===== src/rtl/gen1_tx_os_scheduler.sv =====
// gen1_tx_os_scheduler
//   Gen1 transmit-side symbol scheduler feeding the scrambler. Each cycle it
//   picks one of: a link-layer beat, a SKP ordered set, a one-shot EIOS, or
//   logical idle. Ordered sets are only inserted at packet boundaries. The
//   PIPE width can be 8, 16 or 32 bits (N = 1/2/4 symbols per cycle).
//
// Ports
//   clk_i, rst_i       clock, synchronous active-high reset
//   tx_en_i            transmitter enable from the LTSSM
//   pipe_width_i       PIPE width in bits; N = pipe_width_i>>3 (1/2/4, else 1)
//   link_valid_i/link_ready_o/link_data_i/link_k_i/link_last_i
//                      link beat handshake; ready is combinational
//   eios_req_i         level request for an EIOS at the next boundary
//   eios_done_o        pulse on the cycle after the last EIOS symbol
//   skp_sent_o         pulse on the cycle a SKP OS starts on data_o
//   data_valid_o, data_o, data_k_o
//                      registered symbol stream; byte 0 = first symbol

// One byte lane: chooses the ordered-set symbol for its slot, the link byte,
// or zero (logical idle / unused lane).
module gen1_tx_os_lane #(
  parameter int LANE = 0
) (
  input  logic       lane_en,
  input  logic       emit_os,
  input  logic       emit_beat,
  input  logic       os_is_skp,
  input  logic [1:0] os_base,
  input  logic [7:0] link_sym,
  input  logic       link_k,
  output logic [7:0] sym,
  output logic       sym_k
);
  localparam logic [7:0] COM = 8'hBC;
  localparam logic [7:0] SKP = 8'h1C;
  localparam logic [7:0] IDL = 8'h7C;

  // Position of this lane's symbol inside the 4-symbol ordered set.
  logic [1:0] os_pos;
  assign os_pos = os_base + 2'(LANE);

  always_comb begin
    sym   = '0;
    sym_k = 1'b0;
    if (lane_en && emit_os) begin
      sym   = (os_pos == 2'd0) ? COM : (os_is_skp ? SKP : IDL);
      sym_k = 1'b1;
    end else if (lane_en && emit_beat) begin
      sym   = link_sym;
      sym_k = link_k;
    end
  end
endmodule

module gen1_tx_os_scheduler #(
  parameter int SKP_INTERVAL    = 1180,
  parameter int MAX_SKP_PENDING = 3
) (
  input  logic        clk_i,
  input  logic        rst_i,
  input  logic        tx_en_i,
  input  logic [5:0]  pipe_width_i,
  input  logic        link_valid_i,
  output logic        link_ready_o,
  input  logic [31:0] link_data_i,
  input  logic [3:0]  link_k_i,
  input  logic        link_last_i,
  input  logic        eios_req_i,
  output logic        eios_done_o,
  output logic        skp_sent_o,
  output logic        data_valid_o,
  output logic [31:0] data_o,
  output logic [3:0]  data_k_o
);
  localparam int NUM_LANES = 4;
  localparam int PEND_W    = $clog2(MAX_SKP_PENDING + 1);

  typedef enum logic [1:0] {S_OFF, S_STREAM, S_OS, S_EI} state_t;

  state_t              state_q, state_d;
  logic [11:0]         sym_cnt_q, sym_cnt_d;
  logic [PEND_W-1:0]   skp_pend_q, skp_pend_d;
  logic [1:0]          os_idx_q, os_idx_d;
  logic                os_skp_q, os_skp_d;
  logic                in_pkt_q, in_pkt_d;

  logic [2:0]          nsym;
  logic                boundary, start_eios, start_skp, start_os;
  logic                os_active, os_end, os_skp, accept, cnt_run, cnt_wrap;
  logic [1:0]          os_base;
  logic [2:0]          os_next;
  logic [12:0]         cnt_sum;
  logic                valid_d, done_d;
  logic [NUM_LANES-1:0]            lane_en;
  logic [NUM_LANES-1:0][7:0]       lane_sym;
  logic [NUM_LANES-1:0]            lane_k;

  // Width decode; the low three bits never affect N.
  logic unused_pw_lsbs;
  assign unused_pw_lsbs = ^pipe_width_i[2:0];

  always_comb begin
    case (pipe_width_i[5:3])
      3'd2:    nsym = 3'd2;
      3'd4:    nsym = 3'd4;
      default: nsym = 3'd1;
    endcase
  end

  // Boundary arbitration: EIOS beats SKP beats link traffic.
  assign boundary   = tx_en_i && (state_q == S_STREAM) && !in_pkt_q;
  assign start_eios = boundary && eios_req_i;
  assign start_skp  = boundary && !eios_req_i && (skp_pend_q != '0);
  assign start_os   = start_eios || start_skp;

  // The boundary cycle that starts an OS already emits its first N symbols,
  // so the OS follows the previous packet without an idle gap. S_OS only
  // covers the remaining symbols at narrow widths.
  assign os_active = start_os || (tx_en_i && (state_q == S_OS));
  assign os_base   = (state_q == S_OS) ? os_idx_q : 2'd0;
  assign os_skp    = (state_q == S_OS) ? os_skp_q : start_skp;
  assign os_next   = {1'b0, os_base} + nsym;
  assign os_end    = os_active && (os_next >= 3'd4);

  assign link_ready_o = !rst_i && tx_en_i && (state_q == S_STREAM) && !start_os;
  assign accept       = link_ready_o && link_valid_i;

  // SKP interval counter runs in every symbol-producing cycle, OS included.
  assign cnt_run  = tx_en_i && ((state_q == S_STREAM) || (state_q == S_OS));
  assign cnt_sum  = {1'b0, sym_cnt_q} + {10'b0, nsym};
  assign cnt_wrap = cnt_run && (cnt_sum >= 13'(SKP_INTERVAL));

  // State register
  always_ff @(posedge clk_i) begin
    if (rst_i) begin
      state_q      <= S_OFF;
      sym_cnt_q    <= '0;
      skp_pend_q   <= '0;
      os_idx_q     <= '0;
      os_skp_q     <= 1'b0;
      in_pkt_q     <= 1'b0;
      data_valid_o <= 1'b0;
      data_o       <= '0;
      data_k_o     <= '0;
      eios_done_o  <= 1'b0;
      skp_sent_o   <= 1'b0;
    end else begin
      state_q      <= state_d;
      sym_cnt_q    <= sym_cnt_d;
      skp_pend_q   <= skp_pend_d;
      os_idx_q     <= os_idx_d;
      os_skp_q     <= os_skp_d;
      in_pkt_q     <= in_pkt_d;
      data_valid_o <= valid_d;
      data_o       <= lane_sym;
      data_k_o     <= lane_k;
      eios_done_o  <= done_d;
      skp_sent_o   <= start_skp;
    end
  end

  // Next-state and counter logic
  always_comb begin
    state_d = state_q;
    if (!tx_en_i)
      state_d = S_OFF;
    else if (os_active)
      state_d = !os_end ? S_OS : (os_skp ? S_STREAM : S_EI);
    else if (state_q == S_OFF)
      state_d = S_STREAM;

    if (!cnt_run)
      sym_cnt_d = '0;
    else if (cnt_wrap)
      sym_cnt_d = 12'(cnt_sum - 13'(SKP_INTERVAL));
    else
      sym_cnt_d = cnt_sum[11:0];

    // A simultaneous increment and SKP start cancel out.
    skp_pend_d = skp_pend_q;
    if (!cnt_run)
      skp_pend_d = '0;
    else if (cnt_wrap && !start_skp && (skp_pend_q != PEND_W'(MAX_SKP_PENDING)))
      skp_pend_d = skp_pend_q + 1'b1;
    else if (!cnt_wrap && start_skp)
      skp_pend_d = skp_pend_q - 1'b1;

    in_pkt_d = in_pkt_q;
    if (!tx_en_i)
      in_pkt_d = 1'b0;
    else if (accept)
      in_pkt_d = !link_last_i;

    os_idx_d = (os_active && !os_end) ? os_next[1:0] : 2'd0;
    os_skp_d = os_active ? os_skp : 1'b0;
  end

  // Output logic
  always_comb begin
    valid_d = cnt_run;
    // data_valid_o is still high only on the first EI cycle (it carried the
    // last EIOS symbol), which is exactly when the done pulse is due.
    done_d  = tx_en_i && (state_q == S_EI) && data_valid_o;
  end

  for (genvar j = 0; j < NUM_LANES; j++) begin : g_lane
    assign lane_en[j] = (3'(j) < nsym);
    gen1_tx_os_lane #(.LANE(j)) u_lane (
      .lane_en   (lane_en[j]),
      .emit_os   (os_active),
      .emit_beat (accept),
      .os_is_skp (os_skp),
      .os_base   (os_base),
      .link_sym  (link_data_i[8*j +: 8]),
      .link_k    (link_k_i[j]),
      .sym       (lane_sym[j]),
      .sym_k     (lane_k[j])
    );
  end
endmodule


===== config.mk =====
export PLATFORM = asap7
export DESIGN_NAME = gen1_tx_os_scheduler
export DESIGN_NICKNAME = d
export VERILOG_FILES = /design/src/rtl/gen1_tx_os_scheduler.sv
export SDC_FILE = /design/constraint.sdc
export NUM_CORES = 1
export LEC_CHECK = 0
export BUFFER_PORTS_ARGS = -buffer_cell BUFx2_ASAP7_75t_R
export CORE_MARGIN = 1
export CORE_UTILIZATION = 41
export CORNER = TC
export CTS_BUF_LIST = BUFx4_ASAP7_75t_R
export DETAILED_ROUTE_END_ITERATION = 16
export PLACE_DENSITY = 0.64
export SYNTH_ARGS = -nofsm -noshare
export SYNTH_HDL_FRONTEND = slang
export SYNTH_SLANG_ARGS = --single-unit

===== constraint.sdc =====
# times in ps, capacitances in fF
create_clock -name clk_i -period 687 [get_ports clk_i]
set_input_delay 0 -clock clk_i [delete_from_list [all_inputs] [get_ports clk_i]]
set_output_delay 0 -clock clk_i [all_outputs]
set_load 2 [all_outputs]

==> flow_summary_export.csv, run 1 <==
group,metric,value,unit
run_status,status,"complete, no violations",
detailed_routing,drc,0,
logic_synthesis,seq_area_frac_synth,41.1,%
critical_path,cp_max_fo,10,
grt,grt_pass1_wl,1.46,mm
layout,nFillCells,543,
timing,hold_violations,0,
detailed_routing,wire_per_inst,1.50,µm
cts,cts_tree,"done",
die,core,100,µm²
timing,drv_slew,0,
detailed_routing,drt_pass1_iterations,5,
layout,drive_above_1_share,52.3,%
worst_hold_path,holdPathStages,5,
place,gp_congestion,0.535,
power,power.density,3360,nW/µm²
logic_synthesis,synth.avg_cell_area,0.124,µm²
cts,cts_sinks,59,
layout,syn_to_final_growth,37.3,%
logic_synthesis,synth_seq_cells,59,
die,start_util,41.7,%
critical_path,worst-path-stages,9,
critical_path,worstSetupEndpointType,"flop",
cts,clock_latency,61,ps
power,p_leak,56.9,nW
grt,grt_max_degree,39,
power,peakVddDrop,1.38,mV
cts,clk_pin_slew,20,ps
layout,final_cell_mix,"180 x BUFx2, 60 x INVx1, 59 x DFFHQNx1",
timing,min_period,357,ps
layout,n_antenna_cell,0,
detailed_routing,ant_nets,0,
grt,grt_pass1_vias,3432,
timing,final.period_utilization,52.0,%
logic_synthesis,synthCells,339,
timing,setup_viol,0,
cts,root_buffer,"BUFx4",
die,chipHeight,12.1,µm
timing,rsz0062_at_grt,"no",
critical_path,cpLargestDelayFamily,"simple AND/OR/NAND/NOR gates",
grt,gr-total-overflow,0,
detailed_routing,via_count,3431,
die,boundaryPins,88,
cts,htree_levels,3,
logic_synthesis,synth_area,41.9,µm²
timing,skew,4.15,ps
detailed_routing,vias_per_cell,5.76,
die,die_area,147,µm²
critical_path,crit_arrival,406,ps
critical_path,start_kind,"flop",
logic_synthesis,syn-num-nets,387,
cts,cts-resized-gates,0,
grt,gr-usage-all-layers,7.58,%
logic_synthesis,ys_types,31,
layout,fin_cells,596,
logic_synthesis,ys_warn_count,1,
critical_path,path_buf_inv,1,
critical_path,crit_slowest_cell,"DFFHQNx1",
timing,fin_setup_tns,0,ps
timing,relSlewSlack,23.1,%
layout,layout_commonest_cell,"BUFx2",
critical_path,crit_type,"reg -> reg",
worst_hold_path,hp-class,"in -> reg",
detailed_routing,drtIter0Drc,32,
critical_path,cpPeakStageDelay,72,ps
flow_run,maxCapViolations,0,
timing,worst_pin_slew,246,ps
place,dp_cells,485,
layout,fin_nets,566,
cts,cts_setup_buffers,0,
die,die_width,12.1,µm
detailed_routing,wl,892,µm
critical_path,crit_required,736,ps
timing,hold_ws,3.09,ps
layout,ff_latch_area,17.2,µm²
critical_path,reg2regPathDepth,9,
die,core.rowCount,37,
place,hpwl,621,µm
place,io_buffers,84,
layout,multi_input_area,21.0,µm²
timing,max_freq,2800,MHz
cts,clock_path_buffers,2,
cts,numCtsBuffers,9,
critical_path,path_cells,"NOR2x1 -> AND2x2 -> OA211x2 -> AND2x4 -> AOI211x1 -> OA21x2 -> OR5x1 -> OAI21x1 -> BUFx2",
==> where the power goes <==
group / switching (mW) / leakage [nW] / internal [mW] / total, mW
Sequential: 0.000609 / 12.9 / 0.103 / 0.103
Clock: 0.0358 / 1.54 / 0.0302 / 0.0660
Combinational: 0.0101 / 42.4 / 0.0140 / 0.0242
Total: 0.0466 / 56.9 / 0.147 / 0.193
==> synth_stat cells <==
cell type	count	area share [%]
AND2x2	39	8.1
OR5x1	5	1.4
XOR2x2	3	1.1
AO22x1	1	0.31
OA31x2	2	1.0
NOR2x2	1	0.35
AO32x2	1	0.31
DFFHQNx1	59	41
AOI22x1	1	0.35
OR2x2	3	0.63
INVx1	60	6.3
OAI21x1	10	2.8
NOR3x1	2	0.77
NOR2x1	13	2.7
XNOR2x2	8	3.1
AND5x1	1	0.28
AND4x1	1	0.24
OR4x1	3	0.73
AND2x4	1	0.35
OR3x1	7	1.5
AO21x2	1	0.24
NAND2x1	17	3.6
OA21x2	12	2.9
AND3x1	28	5.8
AOI21x1	3	0.84
AO21x1	30	6.3
OA211x2	7	1.9
AO32x1	6	1.7
BUFx6f	2	0.70
AOI211x1	2	0.84
BUFx2	10	1.7
==> worst min-delay path, delay by kind of cell <==
kind	cells	cell delay, ps
buf+inv	4	64
compound gates	1	14
==> routing by layer <==
layer | vias up | track usage (%) | wire (µm)
M6 | 0 | 0 | 0
M5 | 0 | 3.61 | 45
M2 | 1746 | 15.1 | 340
M1 | 1471 | - | -
M3 | 160 | 16.2 | 448
M7 | - | 0 | 0
M4 | 54 | 1.92 | 57
==> area by class of cell <==
| cell class | count | share of cell area [%] |
|---|---|---|
| Multi-Input combinational cell | 208 | 36.6 |
| Sequential cell | 59 | 29.9 |
| Timing Repair Buffer | 180 | 22.8 |
| Inverter | 60 | 4.56 |
| Tap cell | 74 | 3.75 |
| Clock buffer | 11 | 1.95 |
| Clock inverter | 4 | 0.431 |
==> cells by family (layout without fill, tap and decap cells) <==
kind of cell    count (synthesis)  in the layout  synth area share (%)
compound gates                 76             76                  19.5
xor+xnor                       11             11                  4.21
buf+inv                        72            255                  8.70
flops                          59             59                  41.1
simple gates                  121            121                  26.5
==> stage by stage <==
step	util [%]	cell area, µm²	setup WS (ps)	total power, mW
floorplan	-	41.9	363	0.117
global placement	49.0	49.1	331	0.123
detailed placement	49.0	49.1	328	0.123
CTS	57.2	57.4	330	0.194
global route	57.3	57.5	315	0.199
finish	57.3	57.5	330	0.193
==> state kept, by name, indices dropped and copies added, names as in the netlist <==
register / count
state_q: 2
eios_done_o: 1
in_pkt_q: 1
skp_pend_q: 2
os_idx_q: 2
data_o: 32
sym_cnt_q: 12
data_k_o: 4
os_skp_q: 1
skp_sent_o: 1
data_valid_o: 1
==> worst paths after layout <==
kind / from / endpoint / slack, ps
worst max-delay path: sym_cnt_q[4] / sym_cnt_q[9] / 330
worst max register to register: sym_cnt_q[4] / sym_cnt_q[9] / 330
worst min-delay path: link_last_i / in_pkt_q / 3
worst min register to register: data_valid_o / eios_done_o / 66
==> what timing repair did <==
item                                    CTS  global route
endpoints found under the hold margin    46             1
hold buffers                             95             1
endpoints found under the setup margin    0             0
(Power assumes the default switching activity.)
==> run 2: changes to the inputs <==
--- a/config.mk
+++ b/config.mk
@@ -5,13 +5,14 @@
 export SDC_FILE = /design/constraint.sdc
 export NUM_CORES = 1
 export LEC_CHECK = 0
+export ABC_AREA = 1
 export BUFFER_PORTS_ARGS = -buffer_cell BUFx2_ASAP7_75t_R
 export CORE_MARGIN = 1
 export CORE_UTILIZATION = 41
 export CORNER = TC
 export CTS_BUF_LIST = BUFx4_ASAP7_75t_R
 export DETAILED_ROUTE_END_ITERATION = 16
-export PLACE_DENSITY = 0.64
+export PLACE_DENSITY = 0.66
 export SYNTH_ARGS = -nofsm -noshare
 export SYNTH_HDL_FRONTEND = slang
 export SYNTH_SLANG_ARGS = --single-unit
==> constraint.sdc (replaced) <==
# times in ps, capacitances in fF
create_clock -name clk_i -period 300 [get_ports clk_i]
set_input_delay 0 -clock clk_i [delete_from_list [all_inputs] [get_ports clk_i]]
set_output_delay 0 -clock clk_i [all_outputs]
set_load 2 [all_outputs]
==> run 2 against run 1 <==
The run now ends with setup timing unresolved. Clock power is 120% higher. Power up 130%. Synthesized cell count is 8.8% higher. Register-to-register slack worse by 370 ps. Sequential share of layout area decreased by 4.3 points. Combinational power grew to 2.7 times the previous value. Count of clock-buffer cells in the layout shrank 2. Hold slack improved by 0.39 ps. Sequential power rose by 130%. Critical path type unchanged. Critical endpoint is now skp_pend_q[1].
==> flow_summary_export.csv, run 2 <==
group,metric,value,unit
grt,grt_use_m4,2.86,%
timing,max_freq,2970,MHz
detailed_routing,drc,0,
layout,nFillCells,526,
critical_path,cpLargestDelayFamily,"compound AO/OA/AOI/OAI gates",
die,chipHeight,12.4,µm
die,start_util,41.6,%
layout,multi_input_area,22.9,µm²
layout,fin_nets,673,
logic_synthesis,synth.avg_cell_area,0.119,µm²
logic_synthesis,syn-num-nets,417,
grt,gr-total-overflow,0,
die,die_area,153,µm²
power,p_sw,0.114,mW
timing,skew,3.73,ps
power,peakVddDrop,3.79,mV
logic_synthesis,synth_common_cells,"82 x INVx1, 59 x DFFHQNx1, 32 x NAND2x1, 31 x AND2x2, 27 x AO21x1",
die,die_width,12.4,µm
timing,fin_setup_tns,-321,ps
critical_path,worstSetupStartpoint,"sym_cnt_q[2]",
detailed_routing,via_count,3713,
logic_synthesis,synth_most_common_cell,"INVx1",
timing,worst_pin_slew,62.9,ps
layout,n_antenna_cell,0,
detailed_routing,wl,939,µm
layout,final_cell_mix,"186 x BUFx2, 75 x INVx1, 64 x BUFx3",
cts,clk_pin_slew,21,ps
detailed_routing,wire_per_inst,1.33,µm
critical_path,path_cells,"AOI21x1 -> AOI21x1 -> BUFx3 -> OAI21x1 -> NAND2x1 -> NAND2x1 -> OAI21x1 -> AOI21x1 -> OAI21x1 -> BUFx3 -> NAND2x1 -> OAI21x1 -> AOI21x1",
critical_path,timing.rr.start,"sym_cnt_q[2]",
timing,final.period_utilization,112,%
cts,htree_levels,3,
logic_synthesis,synth_area_leaders,"DFFHQNx1 39%, INVx1 8.2%, AOI21x1 6.4%, NAND2x1 6.4%, AND2x2 6.2%",
grt,top_usage_layer,"M3",
place,io_buffers,84,
cts,clock_latency,61,ps
run_status,violations,"setup timing",
logic_synthesis,synthCells,369,
flow_run,maxCapViolations,0,
worst_hold_path,worst_hold_path.endpoint,"data_k_o[2]",
layout,layout_commonest_cell,"BUFx2",
critical_path,crit_slowest_cell,"DFFHQNx2",
critical_path,crit_required,347,ps
cts,clock_path_buffers,2,
critical_path,crit_type,"reg -> reg",
run_status,status,"finished, violations left",
layout,ff_latch_area,17.2,µm²
worst_hold_path,hp-start,"rst_i",
detailed_routing,drtIter0Drc,27,
cts,numCtsBuffers,9,
grt,gr-usage-all-layers,7.90,%
timing,hold_violations,0,
die,core.rowCount,38,
worst_hold_path,holdPathStages,4,
detailed_routing,wl_m2,350,µm
grt,use_m3,17.2,%
place,dpl-instance-area,56.7,µm²
cts,cts_sinks,59,
timing,timing.final.ws_setup,-36.9,ps
detailed_routing,wl_m3,473,µm
logic_synthesis,ys_types,25,
critical_path,cpPeakStageDelay,76,ps
timing,relSlewSlack,80.3,%
layout,reg_top3,"data_o x32, sym_cnt_q x12, data_k_o x4",
layout,largest-register,"data_o",
logic_synthesis,ys.flop_type,"DFFHQNx1",
critical_path,path_buf_inv,2,
die,core,106,µm²
die,boundaryPins,88,
layout,syn_to_final_growth,52.8,%
grt,grt_use_m2,16.1,%
grt,grt_max_degree,21,
power,power.density,6660,nW/µm²
power,p_leak,72.4,nW
logic_synthesis,synthArstFlopShare,0,%
timing,rsz0062_at_grt,"yes",
place,gp_congestion,0.543,
timing,drv_slew,0,
layout,drive_above_1_share,55.5,%
critical_path,reg2regPathDepth,13,
power,switching_share,25.4,%
critical_path,crit_arrival,384,ps
layout,largest_reg_flops,32,
timing,min_period,337,ps
detailed_routing,drt_pass1_iterations,3,
logic_synthesis,ys_warn_count,1,
worst_hold_path,hp-class,"in -> reg",
critical_path,setup.reg_to_reg.worst_slack,-37,ps
logic_synthesis,synth_seq_cells,59,
power,intPower,0.334,mW
power,p_clk_share,32.7,%
logic_synthesis,synth_top_area_share,39.1,%
layout,design_area,67.2,µm²
power,power_frac_seq,52.8,%
detailed_routing,m4_length,85,µm
logic_synthesis,synth_area,44.0,µm²
cts,cts_tree,"done",
critical_path,r2r_end,"skp_pend_q[1]",
detailed_routing,ant_nets,0,
detailed_routing,vias_per_cell,5.27,
logic_synthesis,seq_area_frac_synth,39.1,%
logic_synthesis,synth_area_leader_cell,"DFFHQNx1",
cts,root_buffer,"BUFx4",
critical_path,start_kind,"flop",
timing,setup_viol,12,
grt,grt_pass1_vias,3814,
place,hpwl,679,µm
grt,grt_pass1_wl,1.59,mm
critical_path,worstSetupEndpointType,"flop",
power,comb_power_share,14.5,%
critical_path,cp_max_fo,5,
[run 2: cell count changes after synthesis, sizes merged, moves of 5 or more]
cell   before  now
AO32        7    0
NOR2       14   27
XNOR2       8    1
OR5         5    0
AOI21       3   24
AND2       40   31
NAND2      17   37
INV        60   86
AND3       28   20
OR3         7    2
OAI21      10   17
XOR2        3    8
[run 2: power by group through the flow]
stage	Clock (mW)	Combinational, mW	Sequential (mW)
after CTS	0.149	0.0628	0.236
after global placement	0	0.0398	0.246
after floorplan	0	0.0204	0.246
after detailed placement	0	0.0400	0.246
after global routing	0.157	0.0681	0.236
final	0.146	0.0649	0.236
[run 2: worst register-to-register path, stage delays in order (launching register included)]
cell	delay (ps)
DFFHQNx2	76
AOI21x1	25
AOI21x1	20
BUFx3	28
OAI21x1	19
NAND2x1	16
NAND2x1	21
OAI21x1	16
AOI21x1	17
OAI21x1	18
BUFx3	29
NAND2x1	15
OAI21x1	12
AOI21x1	12
[run 2: area by class of cell]
class                           instances  share of cell area (%)
Clock buffer                            9                    1.37
Clock inverter                          6                   0.629
Inverter                               86                    5.86
Multi-Input combinational cell        216                    34.1
Sequential cell                        59                    25.6
Tap cell                               76                    3.30
Timing Repair Buffer                  253                    29.2
[run 2: cells by family (layout without fill, tap and decap cells)]
logic type	Yosys count	count (layout)	share of synthesized area [%]
xor+xnor	9	9	3.35
buf+inv	94	354	10.0
flops	59	59	39.1
simple gates	125	125	27.8
compound gates	82	82	19.7
[run 2: metal layers]
layer / part of all wire, % / vias up
M7: 0 / -
M6: 0 / 0
M5: 3.2 / 0
M4: 9.1 / 47
M3: 50 / 171
M2: 37 / 1857
M1: - / 1638
[run 2: stage by stage]
| step | total power, mW | hold WS, ps | setup WS [ps] | std cells | utilization, % |
|---|---|---|---|---|---|
| floorplan | 0.266 | 2.57 | -57.4 | 369 | - |
| global placement | 0.285 | 20.6 | -45.7 | 576 | 53.6 |
| detailed placement | 0.286 | 20.7 | -47.5 | 576 | 53.6 |
| CTS | 0.448 | 2.81 | -37.6 | 701 | 62.9 |
| global route | 0.461 | 3.44 | -54.0 | 705 | 63.5 |
| finish | 0.447 | 3.48 | -36.9 | 705 | 63.5 |
[run 2: how the worst max path moves through the flow]
| stage | to | cells past startpoint |
|---|---|---|
| after floorplan | sym_cnt_q[10] | 11 |
| after global placement | sym_cnt_q[4] | 10 |
| after detailed placement | sym_cnt_q[4] | 10 |
| after CTS | skp_pend_q[0] | 14 |
| after global routing | skp_pend_q[1] | 14 |
| final | skp_pend_q[1] | 13 |
[run 2: what timing repair did]
action,4_1_cts,5_1_grt
setup buffers,8,4
cloned,0,0
pin swaps,14,6
resized for setup,4,8
endpoints found under the setup margin,14,29
hold buffers,102,0
hold endpoints to repair,41,0
==> run 3: changes to the inputs <==
--- a/config.mk
+++ b/config.mk
@@ -13,6 +13,7 @@
 export CTS_BUF_LIST = BUFx4_ASAP7_75t_R
 export DETAILED_ROUTE_END_ITERATION = 16
 export PLACE_DENSITY = 0.66
+export SKIP_LAST_GASP = 1
 export SYNTH_ARGS = -nofsm -noshare
 export SYNTH_HDL_FRONTEND = slang
 export SYNTH_SLANG_ARGS = --single-unit
==> run 3 against run 2 <==
The flow still finishes with violations (setup timing). Fmax barely moved. Non-clock buffer count stayed put. Clock power hardly changed. Setup slack is essentially flat. Critical path depth is the same. Wire length is 0.11% lower. Power about the same. Flip-flop and latch count unchanged. Design area is essentially flat. Final cell count did not move. Critical endpoint unchanged. Highest routed layer unchanged.
==> flow_summary_export.csv, run 3 (synthesis gave the netlist of run 2 again) <==
group,metric,value,unit
run_status,status,"finished, violations left",
run_status,violations,"setup timing",
place,hpwl,679,µm
cts,clock_latency,61,ps
place,io_buffers,84,
die,chipHeight,12.4,µm
timing,worst_pin_slew,62.9,ps
critical_path,crit_required,347,ps
timing,drv_slew,0,
cts,htree_levels,3,
die,boundaryPins,88,
detailed_routing,ant_nets,0,
critical_path,cpPeakStageDelay,76,ps
layout,syn_to_final_growth,52.6,%
layout,n_antenna_cell,0,
detailed_routing,via_count,3715,
worst_hold_path,hp-class,"in -> reg",
critical_path,crit_type,"reg -> reg",
timing,final.period_utilization,112,%
grt,grt_pass1_wl,1.59,mm
detailed_routing,top_layer_used,"M5",
worst_hold_path,hp-start,"rst_i",
cts,root_buffer,"BUFx4",
critical_path,worstSetupEndpointType,"flop",
layout,drive_above_1_share,55.5,%
layout,layout_commonest_cell,"BUFx2",
timing,setup_viol,12,
timing,max_freq,2970,MHz
power,peakVddDrop,3.79,mV
detailed_routing,wl_m2,349,µm
critical_path,timing.rr.start,"sym_cnt_q[2]",
cts,cts_tree,"done",
power,p_sw,0.113,mW
cts,clk_pin_slew,21,ps
power,power.density,6660,nW/µm²
detailed_routing,drtIter0Drc,27,
layout,reg_top3,"data_o x32, sym_cnt_q x12, data_k_o x4",
timing,relSlewSlack,80.3,%
detailed_routing,drt_pass1_iterations,3,
detailed_routing,vias_per_cell,5.27,
cts,cts_sinks,59,
detailed_routing,wl_m3,472,µm
critical_path,path_cells,"AOI21x1 -> AOI21x1 -> BUFx3 -> OAI21x1 -> NAND2x1 -> NAND2x1 -> OAI21x1 -> AOI21x1 -> OAI21x1 -> BUFx3 -> NAND2x1 -> OAI21x1 -> AOI21x1",
die,core,106,µm²
power,intPower,0.334,mW
layout,final_cell_mix,"186 x BUFx2, 75 x INVx1, 64 x BUFx3",
critical_path,crit_slowest_cell,"DFFHQNx2",
grt,gr-usage-all-layers,7.90,%
power,total_power,0.447,mW
power,switching_share,25.4,%
timing,min_period,337,ps
die,die_width,12.4,µm
critical_path,crit_arrival,384,ps
detailed_routing,m4_length,86,µm
layout,nFillCells,527,
detailed_routing,wl,938,µm
detailed_routing,drc,0,
power,comb_power_share,14.5,%
critical_path,worstSetupStartpoint,"sym_cnt_q[2]",
die,core.rowCount,38,
power,p_leak,72.3,nW
layout,fin_nets,673,
cts,numCtsBuffers,9,
power,p_clk_share,32.7,%
critical_path,start_kind,"flop",
timing,rsz0062_at_grt,"yes",
critical_path,cp_max_fo,5,
timing,skew,3.73,ps
flow_run,maxCapViolations,0,
grt,gr-total-overflow,0,
timing,hold_violations,0,
grt,grt_pass1_vias,3814,
grt,grt_max_degree,21,
timing,timing.final.ws_setup,-36.8,ps
layout,largest-register,"data_o",
die,die_area,153,µm²
detailed_routing,wire_per_inst,1.33,µm
layout,largest_reg_flops,32,
place,gp_congestion,0.543,
place,dp_cells,576,
cts,clock_path_buffers,2,
die,start_util,41.6,%
power,power_frac_seq,52.8,%
layout,fin_cells,705,
[run 3: per-stage QoR]
stage | instance area (µm²) | hold WS, ps | TNS, ps | util, % | setup slack (ps)
6_report | 67.1 | 3.47 | -321 | 63.4 | -36.8
2_1_floorplan | 44.3 | 2.57 | -537 | - | -57.4
4_1_cts | 66.5 | 2.81 | -329 | 62.9 | -37.6
3_3_place_gp | 56.7 | 20.6 | -441 | 53.6 | -45.7
3_5_place_dp | 56.7 | 20.7 | -475 | 53.6 | -47.5
5_1_grt | 67.1 | 3.44 | -517 | 63.4 | -54.0
[run 3: power by group through the flow]
stage | combinational [mW] | clock, mW | sequential, mW
2_1_floorplan | 0.0204 | 0 | 0.246
3_3_place_gp | 0.0398 | 0 | 0.246
3_5_place_dp | 0.0400 | 0 | 0.246
4_1_cts | 0.0628 | 0.149 | 0.236
5_1_grt | 0.0679 | 0.157 | 0.236
6_report | 0.0648 | 0.146 | 0.236
[run 3: routing by layer]
layer | global-route usage, % | vias to the layer above
M1 | - | 1638
M2 | 16.1 | 1857
M3 | 17.2 | 173
M4 | 2.86 | 47
M5 | 2.08 | 0
M6 | 0 | 0
M7 | 0 | -
[run 3: final timing paths]
| check | end | slack, ps | depth (start not counted) |
|---|---|---|---|
| setup / recovery | skp_pend_q[1] | -37 | 13 |
| hold / removal | data_k_o[2] | 3 | 4 |
| setup reg to reg | skp_pend_q[1] | -37 | 13 |
| hold reg to reg | eios_done_o | 59 | 2 |
[run 3: critical path: cells and delay by family (launching register included)]
kind | cells | cell delay [ps]
and+or+nand+nor | 3 | 50
AOI/OAI and AO/OA | 8 | 138
DFF | 1 | 76
buffers and inverters | 2 | 57
[run 3: layout make-up]
type / instances / area, µm² / area share [%]
Clock buffer: 9 / 0.919 / 1.37
Clock inverter: 6 / 0.423 / 0.630
Inverter: 86 / 3.94 / 5.86
Multi-Input combinational cell: 216 / 22.8 / 34.0
Sequential cell: 59 / 17.2 / 25.6
Tap cell: 76 / 2.22 / 3.30
Timing Repair Buffer: 253 / 19.6 / 29.2
[run 3: repair_timing]
action                                  CTS  global route
gates resized for setup                   4             7
hold endpoints to repair                 41             0
setup buffers                             8             4
pin swaps                                14             6
endpoints found under the setup margin   14            29
hold buffers                            102             0
